### src/rtl/uart_tx_arbiter_if.sv
// uart_tx_arbiter_if: requester handshakes, the UART_Tx byte-engine link and
// the status outputs of uart_tx_arbiter, bundled into one interface.
// slave  = arbiter side, master = requesters/UART_Tx/observer side.
interface uart_tx_arbiter_if;
  logic        req0_valid;
  logic [31:0] req0_data;
  logic        req0_ready;
  logic        req1_valid;
  logic [31:0] req1_data;
  logic        req1_ready;
  logic        grant_id;
  logic        busy;
  logic        tx_dv;
  logic [7:0]  tx_byte;
  logic        tx_active;
  logic        tx_done;
  logic [15:0] words_sent;

  modport slave (
    input  req0_valid, req0_data, req1_valid, req1_data, tx_active, tx_done,
    output req0_ready, req1_ready, grant_id, busy, tx_dv, tx_byte, words_sent
  );

  modport master (
    output req0_valid, req0_data, req1_valid, req1_data, tx_active, tx_done,
    input  req0_ready, req1_ready, grant_id, busy, tx_dv, tx_byte, words_sent
  );
endinterface

### src/rtl/uart_tx_arbiter.sv
// uart_tx_arbiter: shares one UART_Tx byte engine between two 32-bit word
// requesters. A granted word is sent LSB byte first as four UART_Tx
// transfers, with GAP_CLKS idle clocks after each byte's tx_done.
// Build option: define UART_ARB_FIXED_PRIORITY_EN so requester 0 always wins
// a tie; by default ties are resolved round-robin.
//
// state | meaning
// IDLE  | no word held; arbitrate once UART_Tx is quiet
// SEND  | pulse tx_dv with byte byte_cnt of word_buf
// WAIT  | byte in flight, waiting for tx_done
// GAP   | idle clocks after a byte before the next decision
module uart_tx_arbiter #(
  parameter logic [15:0] GAP_CLKS = 16'd16,
  parameter int          GAP_BITS = 16
) (
  input logic              clk,
  input logic              reset,
  uart_tx_arbiter_if.slave bus
);

  localparam logic [1:0] IDLE = 2'd0;
  localparam logic [1:0] SEND = 2'd1;
  localparam logic [1:0] WAIT = 2'd2;
  localparam logic [1:0] GAP  = 2'd3;

  localparam logic [GAP_BITS-1:0] GAP_ONE  = 1;
  localparam logic [GAP_BITS-1:0] GAP_LAST = GAP_BITS'(GAP_CLKS) - GAP_ONE;

  logic [1:0]          state;
  logic [1:0]          byte_cnt;
  logic [GAP_BITS-1:0] gap_cnt;
  logic [31:0]         word_buf;
  logic                pick;
  logic                step;
`ifndef UART_ARB_FIXED_PRIORITY_EN
  logic                last_grant;
`endif

  // Choose which requester wins if a grant happens this cycle.
  always_comb begin
    pick = 1'b0;
`ifdef UART_ARB_FIXED_PRIORITY_EN
    pick = !bus.req0_valid;
`else
    pick = bus.req1_valid && (!bus.req0_valid || !last_grant);
`endif
  end

  // A byte is fully finished (gap included); decide next byte or word end.
  always_comb begin
    step = 1'b0;
    if (state == WAIT && bus.tx_done && GAP_CLKS == 16'd0) step = 1'b1;
    if (state == GAP && gap_cnt == GAP_LAST) step = 1'b1;
  end

  // Arbitration, byte sequencing and gap timing.
  always_ff @(posedge clk) begin
    if (reset) begin
      state          <= IDLE;
      byte_cnt       <= 2'd0;
      gap_cnt        <= '0;
      word_buf       <= 32'h0;
      bus.req0_ready <= 1'b0;
      bus.req1_ready <= 1'b0;
      bus.grant_id   <= 1'b0;
      bus.busy       <= 1'b0;
      bus.tx_dv      <= 1'b0;
      bus.tx_byte    <= 8'h00;
      bus.words_sent <= 16'h0;
`ifndef UART_ARB_FIXED_PRIORITY_EN
      last_grant     <= 1'b1;
`endif
    end else begin
      bus.req0_ready <= 1'b0;
      bus.req1_ready <= 1'b0;
      bus.tx_dv      <= 1'b0;
      case (state)
        IDLE: begin
          // Hold off while a byte from an abandoned word may still be shifting.
          if (!bus.tx_active && (bus.req0_valid || bus.req1_valid)) begin
            word_buf       <= pick ? bus.req1_data : bus.req0_data;
            bus.req0_ready <= !pick;
            bus.req1_ready <= pick;
            bus.grant_id   <= pick;
            bus.busy       <= 1'b1;
            byte_cnt       <= 2'd0;
            state          <= SEND;
`ifndef UART_ARB_FIXED_PRIORITY_EN
            last_grant     <= pick;
`endif
          end
        end
        SEND: begin
          if (!bus.tx_active) begin
            bus.tx_dv   <= 1'b1;
            bus.tx_byte <= word_buf[{byte_cnt, 3'b000} +: 8];
            state       <= WAIT;
          end
        end
        WAIT: begin
          if (bus.tx_done && GAP_CLKS != 16'd0) begin
            gap_cnt <= '0;
            state   <= GAP;
          end
        end
        GAP: begin
          gap_cnt <= gap_cnt + GAP_ONE;
        end
        default: state <= IDLE;
      endcase

      if (step) begin
        if (byte_cnt == 2'd3) begin
          bus.words_sent <= bus.words_sent + 16'd1;
          bus.busy       <= 1'b0;
          state          <= IDLE;
        end else begin
          byte_cnt <= byte_cnt + 2'd1;
          state    <= SEND;
        end
      end
    end
  end

endmodule

### src/flat_wrapper.sv
// flat-port wrapper written by rule: the top's interface ports become plain ports
module uart_tx_arbiter_flat 
#(
  parameter logic [15:0] GAP_CLKS = 16'd16,
  parameter int          GAP_BITS = 16
)
  (clk, reset, bus_req0_valid, bus_req0_data, bus_req1_valid, bus_req1_data, bus_tx_active, bus_tx_done, bus_req0_ready, bus_req1_ready, bus_grant_id, bus_busy, bus_tx_dv, bus_tx_byte, bus_words_sent);
  uart_tx_arbiter_if bus_i ();
  input logic clk;
  input logic reset;
  input wire logic [$bits(bus_i.req0_valid)-1:0] bus_req0_valid;
  input wire logic [$bits(bus_i.req0_data)-1:0] bus_req0_data;
  input wire logic [$bits(bus_i.req1_valid)-1:0] bus_req1_valid;
  input wire logic [$bits(bus_i.req1_data)-1:0] bus_req1_data;
  input wire logic [$bits(bus_i.tx_active)-1:0] bus_tx_active;
  input wire logic [$bits(bus_i.tx_done)-1:0] bus_tx_done;
  output wire logic [$bits(bus_i.req0_ready)-1:0] bus_req0_ready;
  output wire logic [$bits(bus_i.req1_ready)-1:0] bus_req1_ready;
  output wire logic [$bits(bus_i.grant_id)-1:0] bus_grant_id;
  output wire logic [$bits(bus_i.busy)-1:0] bus_busy;
  output wire logic [$bits(bus_i.tx_dv)-1:0] bus_tx_dv;
  output wire logic [$bits(bus_i.tx_byte)-1:0] bus_tx_byte;
  output wire logic [$bits(bus_i.words_sent)-1:0] bus_words_sent;
  assign bus_i.req0_valid = bus_req0_valid;
  assign bus_i.req0_data = bus_req0_data;
  assign bus_i.req1_valid = bus_req1_valid;
  assign bus_i.req1_data = bus_req1_data;
  assign bus_i.tx_active = bus_tx_active;
  assign bus_i.tx_done = bus_tx_done;
  assign bus_req0_ready = bus_i.req0_ready;
  assign bus_req1_ready = bus_i.req1_ready;
  assign bus_grant_id = bus_i.grant_id;
  assign bus_busy = bus_i.busy;
  assign bus_tx_dv = bus_i.tx_dv;
  assign bus_tx_byte = bus_i.tx_byte;
  assign bus_words_sent = bus_i.words_sent;
  uart_tx_arbiter #(.GAP_CLKS(GAP_CLKS), .GAP_BITS(GAP_BITS)) u_core (.clk(clk), .reset(reset), .bus(bus_i));
endmodule
### config.mk
export PLATFORM = asap7
export DESIGN_NAME = uart_tx_arbiter_flat
export DESIGN_NICKNAME = d
export VERILOG_FILES = /design/src/rtl/uart_tx_arbiter_if.sv /design/src/rtl/uart_tx_arbiter.sv /design/src/flat_wrapper.sv
export SDC_FILE = /design/constraint.sdc
export NUM_CORES = 1
export LEC_CHECK = 0
export BUFFER_PORTS_ARGS = -buffer_cell BUFx2_ASAP7_75t_R
export CAP_MARGIN = 20
export CELL_PAD_IN_SITES_DETAIL_PLACEMENT = 0
export CELL_PAD_IN_SITES_GLOBAL_PLACEMENT = 2
export CORE_ASPECT_RATIO = 1.75
export CORE_MARGIN = 1.2
export CORE_UTILIZATION = 36
export CORNER = WC
export CTS_BUF_LIST = BUFx4_ASAP7_75t_R
export DETAILED_ROUTE_END_ITERATION = 12
export GPL_ROUTABILITY_DRIVEN = 0
export PLACE_DENSITY = 0.8
export SETUP_SLACK_MARGIN = 5.0
export SYNTH_ARGS = -nofsm -noshare
export SYNTH_HDL_FRONTEND = slang
export SYNTH_SLANG_ARGS = --single-unit
### constraint.sdc
# times in ps, capacitances in fF
create_clock -name clk -period 478 [get_ports clk]
set_input_delay 23.9 -clock clk [delete_from_list [all_inputs] [get_ports clk]]
set_output_delay 23.9 -clock clk [all_outputs]
set_load 1 [all_outputs]
==> results of run 1 <==
==> area by class of cell <==
class	count	area [sq um]
tap	132	3.85
clock buffer	9	0.919
clock inverter	6	0.525
sequential	82	23.9
multi-input combinational	339	34.6
fill	989	106
inverter	59	2.61
timing repair buffer	131	9.71
==> flip-flops by register name, summed over array words and instances (netlist names) <==
name / cells
u_core.word_buf: 32
u_core.bus.req0_ready: 1
u_core.last_grant: 1
u_core.bus.busy: 1
u_core.gap_cnt: 16
u_core.byte_cnt: 2
u_core.bus.words_sent: 16
u_core.bus.tx_byte: 8
u_core.bus.tx_dv: 1
u_core.bus.req1_ready: 1
u_core.state: 2
u_core.bus.grant_id: 1
==> stage by stage <==
stage / std cells / util (%) / power [W] / cell area (sq um)
after floorplan: 553 / - / 0.000240 / 66.5
after global placement: 726 / 40.4 / 0.000248 / 73.5
after detailed placement: 726 / 40.4 / 0.000248 / 73.5
after CTS: 741 / 41.2 / 0.000332 / 74.9
after global routing: 758 / 41.9 / 0.000343 / 76.1
final: 758 / 41.9 / 0.000332 / 76.1
==> routing by layer <==
| layer | vias up | part of all wire (%) | GRT usage [%] |
|---|---|---|---|
| M2 | 2511 | 34 | 12.0 |
| M3 | 194 | 56 | 15.4 |
| M7 | - | 0 | 0 |
| M4 | 54 | 5.4 | 1.84 |
| M5 | 0 | 4.2 | 2.40 |
| M1 | 1978 | - | - |
| M6 | 0 | 0 | 0 |
==> repair_timing <==
item,in CTS,in global routing
hold buffers,0,17
setup buffers,0,0
endpoints found under the hold margin,0,17
setup endpoints to repair,0,0
==> critical path, stage by stage, from the launching register on <==
cell and delay [ps]:
DFFHQNx1 111, AND4x2 70, AND4x1 93, AND5x1 79, XNOR2x2 56, AND2x2 29
==> path summary, 6_finish.rpt <==
check	endpoint	from	slack (ps)
max	u_core.bus.words_sent[10]$_SDFFE_PP0P_	u_core.gap_cnt[4]$_SDFFE_PP0P_	35
max reg2reg	u_core.bus.words_sent[10]$_SDFFE_PP0P_	u_core.gap_cnt[4]$_SDFFE_PP0P_	35
min	u_core.word_buf[7]$_SDFFE_PP0P_	bus_req0_data[7]	4
min reg2reg	u_core.bus.words_sent[13]$_SDFFE_PP0P_	u_core.bus.words_sent[13]$_SDFFE_PP0P_	93
==> cell families (layout without fill, tap and decap cells) <==
kind of cell	count (synthesis)	count (layout)	synth area share, %
buf+inv	132	205	12.0
xor+xnor	9	9	2.17
compound gates	124	124	21.6
flops	82	82	36.0
simple gates	206	206	28.2
==> cell usage in the layout (no fill, tap or decap), drive strengths merged <==
cell and instances:
AND2 64, AND3 11, AND4 14, AND5 5, AO21 29, AO221 2, AO32 3, AOI21 7
AOI211 15, BUF 140, DFFHQN 82, INV 65, NAND2 43, NAND3 1, NOR2 16, NOR3 2
OA21 11, OA211 50, OAI21 7, OR2 4, OR3 38, OR4 7, OR5 1, XNOR2 9
==> report_power, final <==
part           leakage (nW)  internal, W  switching (W)  total (W)
Clock                  23.3    0.0000319      0.0000574  0.0000893
Combinational           713    0.0000358      0.0000278  0.0000643
Sequential              217     0.000172     0.00000519   0.000178
Total                   953     0.000240      0.0000904   0.000332
==> summary.md, run 1 <==
| Metric | Value |
|---|---|
| Final Max Tran Viols | `0` |
| ANT nets after route | `0` |
| FF+latch count, synth | `82` |
| Final worst-path cycle share | `92.6%` |
| Netlist Area Pre-Place | `66.5 sq um` |
| Vert. Die Dim | `20.4 um` |
| M4 Wirelength | `75 um` |
| Max-cap viol count | `0` |
| Clk Latency, worst-skew pair | `95 ps` |
| Worst slew pin tran | `214 ps` |
| Max H-tree Level | `3` |
| Final setup viols | `0` |
| Post-synthesis cell count | `553` |
| Final hold vios | `0` |
| Mapped Nets | `623` |
| Main area contributors after synthesis | `DFFHQNx1 (36%), OA211x2 (8.8%), AND2x2 (8.4%), BUFx2 (7.6%), NAND2x1 (5.7%)` |
| Max Clock Freq | `2260 MHz` |
| YS warnings | `1` |
| Min-Delay Path Class | `in2reg` |
| Ant diodes | `0` |
| Largest net degree at the start of global routing | `50` |
| Die area | `258 sq um` |
| Asr flop ratio synth | `0%` |
| Final Worst Setup Slack | `35.1 ps` |
| First-pass GRT wire length | `2220 um` |
| Num CTS Buffers | `9` |
| Hold path depth | `3` |
| Post-Synthesis Mean Instance Area | `0.120 sq um` |
| Row count | `66` |
| Gr usage total | `6.59%` |
| Netlist cell types | `28` |
| Sequential area share after synthesis | `36.0%` |
| Critical Path End Type | `flip-flop` |
| Final nets | `692` |
| WS Path Type | `reg2reg` |
| Buffers on Ports | `98` |
| Drt total wl | `1390 um` |
| Startpoint Class | `flip-flop` |
| Most frequent cell after synthesis | `DFFHQNx1` |
| Worst hold margin | `3.88 ps` |
| Remaining DRCs | `0` |
| Sum of negative setup slack | `0 ps` |
| Post-CTS Resized | `0` |
| Crit path DAT | `533 ps` |
| IO Pins | `99` |
| Top cells by count, synth | `DFFHQNx1 (82), BUFx2 (69), AND2x2 (64), INVx1 (58), OA211x2 (50)` |
| Die span in x | `12.7 um` |
| Detailed-router iteration count before antenna repair | `3` |
| CTS root buf | `BUFx4` |
| Routed M2 length | `476 um` |
| Dpl ws | `38.0 ps` |
| TritonCTS Sinks | `82` |
| Worst EP required | `568 ps` |
| Worst relative slew slack | `33.0%` |
| Main flop type after synthesis | `DFFHQNx1` |
| Post-synth top area cell | `DFFHQNx1` |
| Pwr per Cell Area | `4350 nW/um^2` |
| Detailed placement HPWL | `1080 um` |
| Layout area overhead | `14.5%` |
| M3 WL | `776 um` |
| Min cycle time layout | `443 ps` |
| Initial Utilization | `36.6%` |
| Core outline area | `182 sq um` |
| Clock slew at reported path FFs | `39 ps` |
| Worst Path Max Fanout | `11` |
| Share of layout cells above drive strength 1 | `46.3%` |
| Worst-case vdd ir drop | `0.00152 V` |
| Pleak | `953 nW` |
| Max Root-Sink Buffers | `2` |
| Cell depth of the worst flop-to-flop path | `5` |
| Routed WL per cell | `1.83 um` |
| Via-per-instance ratio | `6.25` |
| Status | `complete, no violations` |
| GRT Residual Overflow | `0` |
| RSZ-0062 raised after global routing | `false` |
| Yosys top cell area share | `36.0%` |
| Vias in the first global route | `4672` |
| Clock Skew | `7.09 ps` |
| Vias | `4737` |
| CTS tree | `done` |
| DR iter-0 viols | `73` |
No activity file was read; power rests on OpenSTA's default activity.
==> run 2: changes to the inputs <==
--- a/config.mk
+++ b/config.mk
@@ -11,5 +11,4 @@
 export CELL_PAD_IN_SITES_GLOBAL_PLACEMENT = 2
 export CORE_ASPECT_RATIO = 1.75
-export CORE_MARGIN = 1.2
 export CORE_UTILIZATION = 36
 export CORNER = WC
==> constraint.sdc (replaced) <==
# times in ps, capacitances in fF
create_clock -name clk -period 478 [get_ports clk]
set_input_delay 23.9 -clock clk [delete_from_list [all_inputs] [get_ports clk]]
set_output_delay 23.9 -clock clk [all_outputs]
set_load 10 [all_outputs]
==> run 2 against run 1 <==
Critical path depth unchanged. Design area is 0.77% higher. Critical endpoint unchanged. Clock power is 3.1% higher. Non-clock buffer count up 7. Highest routed layer unchanged. Sequential share of layout area fell by 0.24 points. Critical path type unchanged.
==> summary.md, run 2 (synthesis gave the netlist of run 1 again) <==
| Metric | Value |
|---|---|
| Status | `complete, no violations` |
| Max-cap viol count | `0 (unchanged)` |
| Crit path max-delay cell type | `DFFHQNx1` |
| Worst relative slew slack | `36.6% (+3.6 points)` |
| Biggest regs | `u_core.word_buf x32, u_core.bus.words_sent x16, u_core.gap_cnt x16` |
| Largest net degree at the start of global routing | `35 (-30%)` |
| Setup slack, reg-to-reg | `39 ps (+4 ps)` |
| Worst-case vdd ir drop | `0.00163 V (+7.3%)` |
| M4 Wirelength | `81 um (+8.0%)` |
| Startpoint Class | `flip-flop` |
| Clock slew at reported path FFs | `39 ps (about the same)` |
| CP peak stage delay | `110 ps (about the same)` |
| Routed WL per cell | `1.82 um (-0.54%)` |
| Vias | `4702 (-0.74%)` |
| First-pass GRT wire length | `2220 um (-0.18%)` |
| Clk Latency, worst-skew pair | `95 ps (about the same)` |
| RSZ-0062 raised after global routing | `false` |
| WS Path Type | `reg2reg` |
| M3 WL | `764 um (-1.5%)` |
| Hold path depth | `3 (unchanged)` |
| TritonCTS Sinks | `82 (unchanged)` |
| Sum of negative setup slack | `0 ps (unchanged)` |
| Core outline area | `182 sq um (unchanged)` |
| Pwr per Cell Area | `4450 nW/um^2 (+2.2%)` |
| Die span in x | `12.3 um (-3.2%)` |
| Max Root-Sink Buffers | `2 (unchanged)` |
| Placed Cells incl. Taps | `729 (+0.41%)` |
| Worst slew pin tran | `203 ps (-11.6 ps)` |
| Vias in the first global route | `4726 (+1.2%)` |
| Critical Path End Type | `flip-flop` |
| Final worst-path cycle share | `91.7% (-0.91 points)` |
| R2R Path End | `u_core.bus.words_sent[10]$_SDFFE_PP0P_` |
| Commonest non-fill, non-tap cell in the layout | `BUFx2` |
| DR iter-0 viols | `114 (+56%)` |
| Worst Path Max Fanout | `11 (unchanged)` |
| Detailed placement HPWL | `1090 um (+1.2%)` |
| Share of layout cells above drive strength 1 | `47.0% (+0.68 points)` |
| Buffers on Ports | `98 (unchanged)` |
| FF-to-FF Start | `u_core.gap_cnt[4]$_SDFFE_PP0P_` |
| Final hold vios | `0 (unchanged)` |
| Max Clock Freq | `2280 MHz (+0.99%)` |
| Post-CTS Setup Repair Bufs | `0 (unchanged)` |
| Final setup viols | `0 (unchanged)` |
| Remaining DRCs | `0 (unchanged)` |
| Hold Startpoint | `bus_req0_data[31]` |
| CP delay by family, top | `simple AND/OR/NAND/NOR gates` |
| Die area | `245 sq um (-5.1%)` |
| Pleak | `962 nW (+0.89%)` |
| Detailed-router iteration count before antenna repair | `3 (unchanged)` |
| Initial Utilization | `36.6% (unchanged)` |
| IO Pins | `99 (unchanged)` |
| Vert. Die Dim | `20.0 um (-2.0%)` |
| Worst EP required | `570 ps (+2 ps)` |
| Min cycle time layout | `439 ps (-4.34 ps)` |
| Drt total wl | `1390 um (+0.50%)` |
| ANT nets after route | `0 (unchanged)` |
| GRT Residual Overflow | `0 (unchanged)` |
| Max H-tree Level | `3 (unchanged)` |
| Most flops, register | `u_core.word_buf` |
| Gr usage total | `6.99% (+0.41 points)` |
| Cell breakdown of the critical path | `AND4x2 -> AND4x1 -> AND5x1 -> XNOR2x2 -> AND2x2` |
| Min-Delay Path Class | `in2reg` |
| End of the worst hold path | `u_core.word_buf[31]$_SDFFE_PP0P_` |
| Final nets | `699 (+1.0%)` |
| Number of flip-flops in the largest register | `32 (unchanged)` |
| Via-per-instance ratio | `6.14 (-1.8%)` |
| Crit path DAT | `530 ps (-3 ps)` |
| Post-Layout Cell Count | `766 (+1.1%)` |
| Routed M2 length | `474 um (-0.42%)` |
| Num CTS Buffers | `9 (unchanged)` |
| Clock Skew | `6.43 ps (-0.668 ps)` |
| Ant diodes | `0 (unchanged)` |
| Final Max Tran Viols | `0 (unchanged)` |
| CTS tree | `done` |
| Row count | `66 (unchanged)` |
| Commonest non-fill, non-tap cells in the layout | `BUFx2 (136), DFFHQNx1 (81), AND2x2 (64)` |
| CTS root buf | `BUFx4` |
| Layout area overhead | `15.4%` |
| Cell depth of the worst flop-to-flop path | `5 (unchanged)` |
| Bufs and invs on worst path | `0 (unchanged)` |
## run 2: cell count changes in the layout (fill, tap and decap cells not counted), sizes merged
cell  change
BUF       +8
## run 2: worst max path at each step
stage	start	to	slack, ps	cells past startpoint
after floorplan	u_core.bus.words_sent[3]$_SDFFE_PP0P_	u_core.bus.words_sent[9]$_SDFFE_PP0P_	23	6
after CTS	u_core.gap_cnt[4]$_SDFFE_PP0P_	u_core.bus.words_sent[10]$_SDFFE_PP0P_	38	5
final	u_core.gap_cnt[4]$_SDFFE_PP0P_	u_core.bus.words_sent[10]$_SDFFE_PP0P_	39	5
after global placement	u_core.gap_cnt[4]$_SDFFE_PP0P_	u_core.bus.words_sent[10]$_SDFFE_PP0P_	47	5
after detailed placement	u_core.gap_cnt[4]$_SDFFE_PP0P_	u_core.bus.words_sent[10]$_SDFFE_PP0P_	41	5
after global routing	u_core.gap_cnt[4]$_SDFFE_PP0P_	u_core.bus.words_sent[10]$_SDFFE_PP0P_	22	5
## run 2: worst min-delay path, delay by kind of cell
family                 cells  cell delay, ps
AO/OA/AOI/OAI              2              75
buffers and inverters      1              23
## run 2: timing repair
action,4_1_cts,5_1_grt
setup endpoints to repair,0,0
hold endpoints to repair,6,16
hold buffers,5,16
resized for setup,0,0
## run 2: final cells by class
cell class                 count  area (sq um)
fill                         948           105
multi-input combinational    339          34.6
sequential                    82          23.9
timing repair buffer         138          10.2
tap                          132          3.85
inverter                      59          2.61
clock buffer                  10          1.02
clock inverter                 6         0.510
## run 2: power breakdown
| group | total, W | leakage [nW] | switching (W) | internal (W) |
|---|---|---|---|---|
| Combinational | 0.0000710 | 720 | 0.0000341 | 0.0000362 |
| Sequential | 0.000178 | 217 | 0.00000565 | 0.000173 |
| Clock | 0.0000921 | 24.6 | 0.0000576 | 0.0000345 |
## run 2: per-stage QoR
step | total power, W | util, % | hold slack (ps) | cell area [sq um] | worst slack, ps
5_1_grt | 0.000352 | 42.2 | 0.0281 | 76.7 | 22.2
3_3_place_gp | 0.000254 | 40.5 | 92.0 | 73.7 | 46.6
4_1_cts | 0.000343 | 41.5 | 0.127 | 75.6 | 38.5
2_1_floorplan | 0.000246 | - | 38.7 | 66.5 | 22.6
6_report | 0.000342 | 42.2 | 3.56 | 76.7 | 39.5
3_5_place_dp | 0.000255 | 40.5 | 96.3 | 73.7 | 41.4
## run 2: routing by layer
| metal | vias up | global-route usage, % | share of wire [%] |
|---|---|---|---|
| M2 | 2462 | 12.5 | 34 |
| M3 | 185 | 15.9 | 55 |
| M6 | 0 | 0 | 0 |
| M5 | 0 | 3.11 | 5.2 |
| M4 | 62 | 2.14 | 5.8 |
| M1 | 1993 | - | - |
| M7 | - | 0 | 0 |
==> run 3: changes to the inputs <==
ABC_AREA = 1   (was default)
CORE_UTILIZATION = 37   (was 36)
PLACE_DENSITY = 0.81   (was 0.8)
==> run 3 against run 2 <==
Die area up 4.4%. Clock skew grew 0.85 ps. Count of clock-buffer cells in the layout is the same. Largest power group unchanged. Critical path depth up 2. Largest cell class unchanged. Worst setup slack got worse by 4.4 ps. Sequential share of layout area fell by 4.4 points. Register-to-register slack worse by 4 ps. Flip-flop and latch count did not move. Via count rose by 16%. Highest routed layer unchanged.
==> summary.md, run 3 <==
| Metric | Value |
|---|---|
| Status | `complete, no violations` |
| P_int | `0.000279 W (+15%)` |
| Final Max Tran Viols | `0 (unchanged)` |
| Crit path max-delay cell type | `DFFHQNx2` |
| Routed M2 length | `525 um (+11%)` |
| Mapped Nets | `671 (+7.7%)` |
| Worst relative slew slack | `42.6% (+6.0 points)` |
| Sequential area share after synthesis | `33.3% (-2.7 points)` |
| Drt total wl | `1560 um (+12%)` |
| Multi-input gate area | `40.8 sq um (+18%)` |
| Min-Delay Path Class | `in2reg` |
| Detailed-router iteration count before antenna repair | `3 (unchanged)` |
| Final setup viols | `0 (unchanged)` |
| Critical Path End Type | `flip-flop` |
| Sum of negative setup slack | `0 ps (unchanged)` |
| Commonest non-fill, non-tap cell in the layout | `BUFx2` |
| Final hold vios | `0 (unchanged)` |
| Worst Path Max Fanout | `12 (+1)` |
| Bufs and invs on worst path | `2 (+2)` |
| GRT Residual Overflow | `0 (unchanged)` |
| Dpl ws | `49.3 ps (+7.90 ps)` |
| Clk pwr share | `21.2% (-5.8 points)` |
| Number of flip-flops in the largest register | `32 (unchanged)` |
| Final Worst Setup Slack | `35.1 ps (-4.35 ps)` |
| DR iter-0 viols | `76 (-33%)` |
| Startpoint Class | `flip-flop` |
| Net Sw Power | `0.000128 W (+32%)` |
| Worst EP required | `554 ps (-16 ps)` |
| Clk Latency, worst-skew pair | `95 ps (about the same)` |
| YS warnings | `1 (unchanged)` |
| Clock slew at reported path FFs | `38 ps (about the same)` |
| Routed WL per cell | `1.69 um (-7.1%)` |
| Max H-tree Level | `3 (unchanged)` |
| Top cells by count, synth | `OA21x2 (105), INVx1 (88), DFFHQNx1 (82), NOR2x1 (54), NAND2x1 (49)` |
| Commonest non-fill, non-tap cells in the layout | `BUFx2 (201), OA21x2 (105), INVx1 (87)` |
| Register area | `23.9 sq um (unchanged)` |
| Max Clock Freq | `2260 MHz (-0.98%)` |
| Netlist Area Pre-Place | `71.8 sq um (+8.0%)` |
| TritonCTS Sinks | `82 (unchanged)` |
| Num CTS Buffers | `9 (unchanged)` |
| M4 Wirelength | `86 um (+6.2%)` |
| Gr usage total | `7.73% (+0.74 points)` |
| Core outline area | `190 sq um (+4.2%)` |
| Post-Layout Cell Count | `920 (+20%)` |
| First-pass GRT wire length | `2520 um (+13%)` |
| Buffers on Ports | `98 (unchanged)` |
| Post-synth top area cell | `DFFHQNx1` |
| Most flops, register | `u_core.word_buf` |
| ANT nets after route | `0 (unchanged)` |
| Die span in x | `12.5 um (+2.1%)` |
| Row count | `67 (+1.5%)` |
| Final worst-path cycle share | `92.6% (+0.91 points)` |
| Worst-case vdd ir drop | `0.00149 V (-8.4%)` |
| Main area contributors after synthesis | `DFFHQNx1 (33%), OA21x2 (15%), AOI21x1 (6.8%), NOR2x1 (6.6%), NAND2x1 (6.0%)` |
| Vias | `5438 (+16%)` |
| Sw Ratio | `31.3% (+2.8 points)` |
| Biggest regs | `u_core.word_buf x32, u_core.bus.words_sent x16, u_core.gap_cnt x16` |
| Max Root-Sink Buffers | `2 (unchanged)` |
| RSZ-0062 raised after global routing | `false` |
| CP peak stage delay | `128 ps (+18 ps)` |
| M3 WL | `882 um (+15%)` |
| Ant diodes | `0 (unchanged)` |
| Detailed placement HPWL | `1230 um (+13%)` |
| Initial Utilization | `37.9% (+1.3 points)` |
| Placed Cells incl. Taps | `816 (+12%)` |
| Crit path DAT | `519 ps (-11 ps)` |
| Seq pwr share | `47.5% (-4.7 points)` |
| Remaining DRCs | `0 (unchanged)` |
| Asr flop ratio synth | `0% (unchanged)` |
| CTS root buf | `BUFx4` |
| CTS tree | `done` |
| Layout area overhead | `24.5%` |
| Vias in the first global route | `5564 (+18%)` |
| Combinational power share | `31.3% (+10 points)` |
| Post-synthesis cell count | `601 (+8.7%)` |
| Min cycle time layout | `443 ps (+4.35 ps)` |
| Most frequent cell after synthesis | `OA21x2` |
| Share of layout cells above drive strength 1 | `48.0% (+0.96 points)` |
| Pwr per Cell Area | `4570 nW/um^2 (+2.6%)` |
| Die area | `256 sq um (+4.4%)` |
| Util after Layout | `47.2% (+5.0 points)` |
| FF+latch count, synth | `82 (unchanged)` |
| Clock Skew | `7.28 ps (+0.852 ps)` |
| WS Path Type | `reg2reg` |
| Worst slew pin tran | `184 ps (-19.3 ps)` |
| Fillers | `1011 (+6.6%)` |
| Cell breakdown of the critical path | `NAND2x2 -> NOR2x2 -> NAND2x2 -> BUFx2 -> OA21x2 -> OA21x2 -> BUFx2` |
| Via-per-instance ratio | `5.91 (-3.7%)` |
| Vert. Die Dim | `20.4 um (+2.3%)` |
| Largest net degree at the start of global routing | `32 (-8.6%)` |
| CP delay by family, top | `simple AND/OR/NAND/NOR gates` |
| Main flop type after synthesis | `DFFHQNx1` |
| Pleak | `1170 nW (+21%)` |
| Yosys top cell area share | `33.3% (-2.7 points)` |
| Post-Synthesis Mean Instance Area | `0.120 sq um (-0.58%)` |
| IO Pins | `99 (unchanged)` |
| Max-cap viol count | `0 (unchanged)` |
| Netlist cell types | `31 (+11%)` |
| Final nets | `852 (+22%)` |
run 3: cell types whose count changed after synthesis, sizes merged, moves of 32 or more:
cell,delta
BUF,-36
INV,+33
OA21,+94
AOI21,+35
OA211,-45
NOR2,+45
OR3,-32
AND2,-44
run 3: repair_timing:
item	CTS	global route
hold buffers	84	0
setup buffers	0	5
resized for setup	0	1
endpoints found under the hold margin	33	0
setup endpoints to repair	0	10
run 3: path summary, 6_finish.rpt:
kind | from | to | slack, ps | depth (start not counted)
worst max-delay path | u_core.state[0]$_SDFFE_PP0P_ | u_core.word_buf[30]$_SDFFE_PP0P_ | 35 | 7
worst min-delay path | bus_req0_data[13] | u_core.word_buf[13]$_SDFFE_PP0P_ | 9 | 4
worst max register to register | u_core.state[0]$_SDFFE_PP0P_ | u_core.word_buf[30]$_SDFFE_PP0P_ | 35 | 7
worst min register to register | u_core.bus.words_sent[5]$_SDFFE_PP0P_ | u_core.bus.words_sent[5]$_SDFFE_PP0P_ | 88 | 1
run 3: worst register-to-register path, stage by stage (launching register included):
cell      delay (ps)
DFFHQNx2         128
NAND2x2           36
NOR2x2            49
NAND2x2           47
BUFx2             62
OA21x2            46
OA21x2            31
BUFx2             25
run 3: final cells by class:
type	count	area share [%]
clock inverter	5	0.359
inverter	92	4.58
sequential	82	26.8
timing repair buffer	207	17.1
multi-input combinational	390	45.7
tap	134	4.37
clock buffer	10	1.14
run 3: kinds of logic after synthesis:
logic type | synth area share (%)
DFF | 33.3
and+or+nand+nor | 25.3
buffers and inverters | 9.86
AOI/OAI and AO/OA | 31.1
xor gates and xnor gates | 0.447
run 3: power by group through the flow:
stage | Combinational, W | Sequential (W) | Clock (W)
after detailed placement | 0.000113 | 0.000201 | 0
final | 0.000128 | 0.000194 | 0.0000865
after CTS | 0.000127 | 0.000194 | 0.0000880
after floorplan | 0.0000973 | 0.000198 | 0
after global placement | 0.000112 | 0.000201 | 0
after global routing | 0.000134 | 0.000195 | 0.0000931
run 3: layer usage:
layer / share of wire, % / track usage, %
M2: 34 / 13.9
M3: 57 / 18.3
M4: 5.5 / 2.19
M5: 3.9 / 2.59
M6: 0 / 0
M7: 0 / 0
run 3: stage by stage:
stage	cell area [sq um]	power, W	hold slack [ps]
floorplan	71.8	0.000295	37.6
global placement	81.4	0.000313	66.8
detailed placement	81.4	0.000314	66.9
CTS	88.9	0.000409	6.53
global route	89.4	0.000422	2.94
finish	89.4	0.000408	8.94
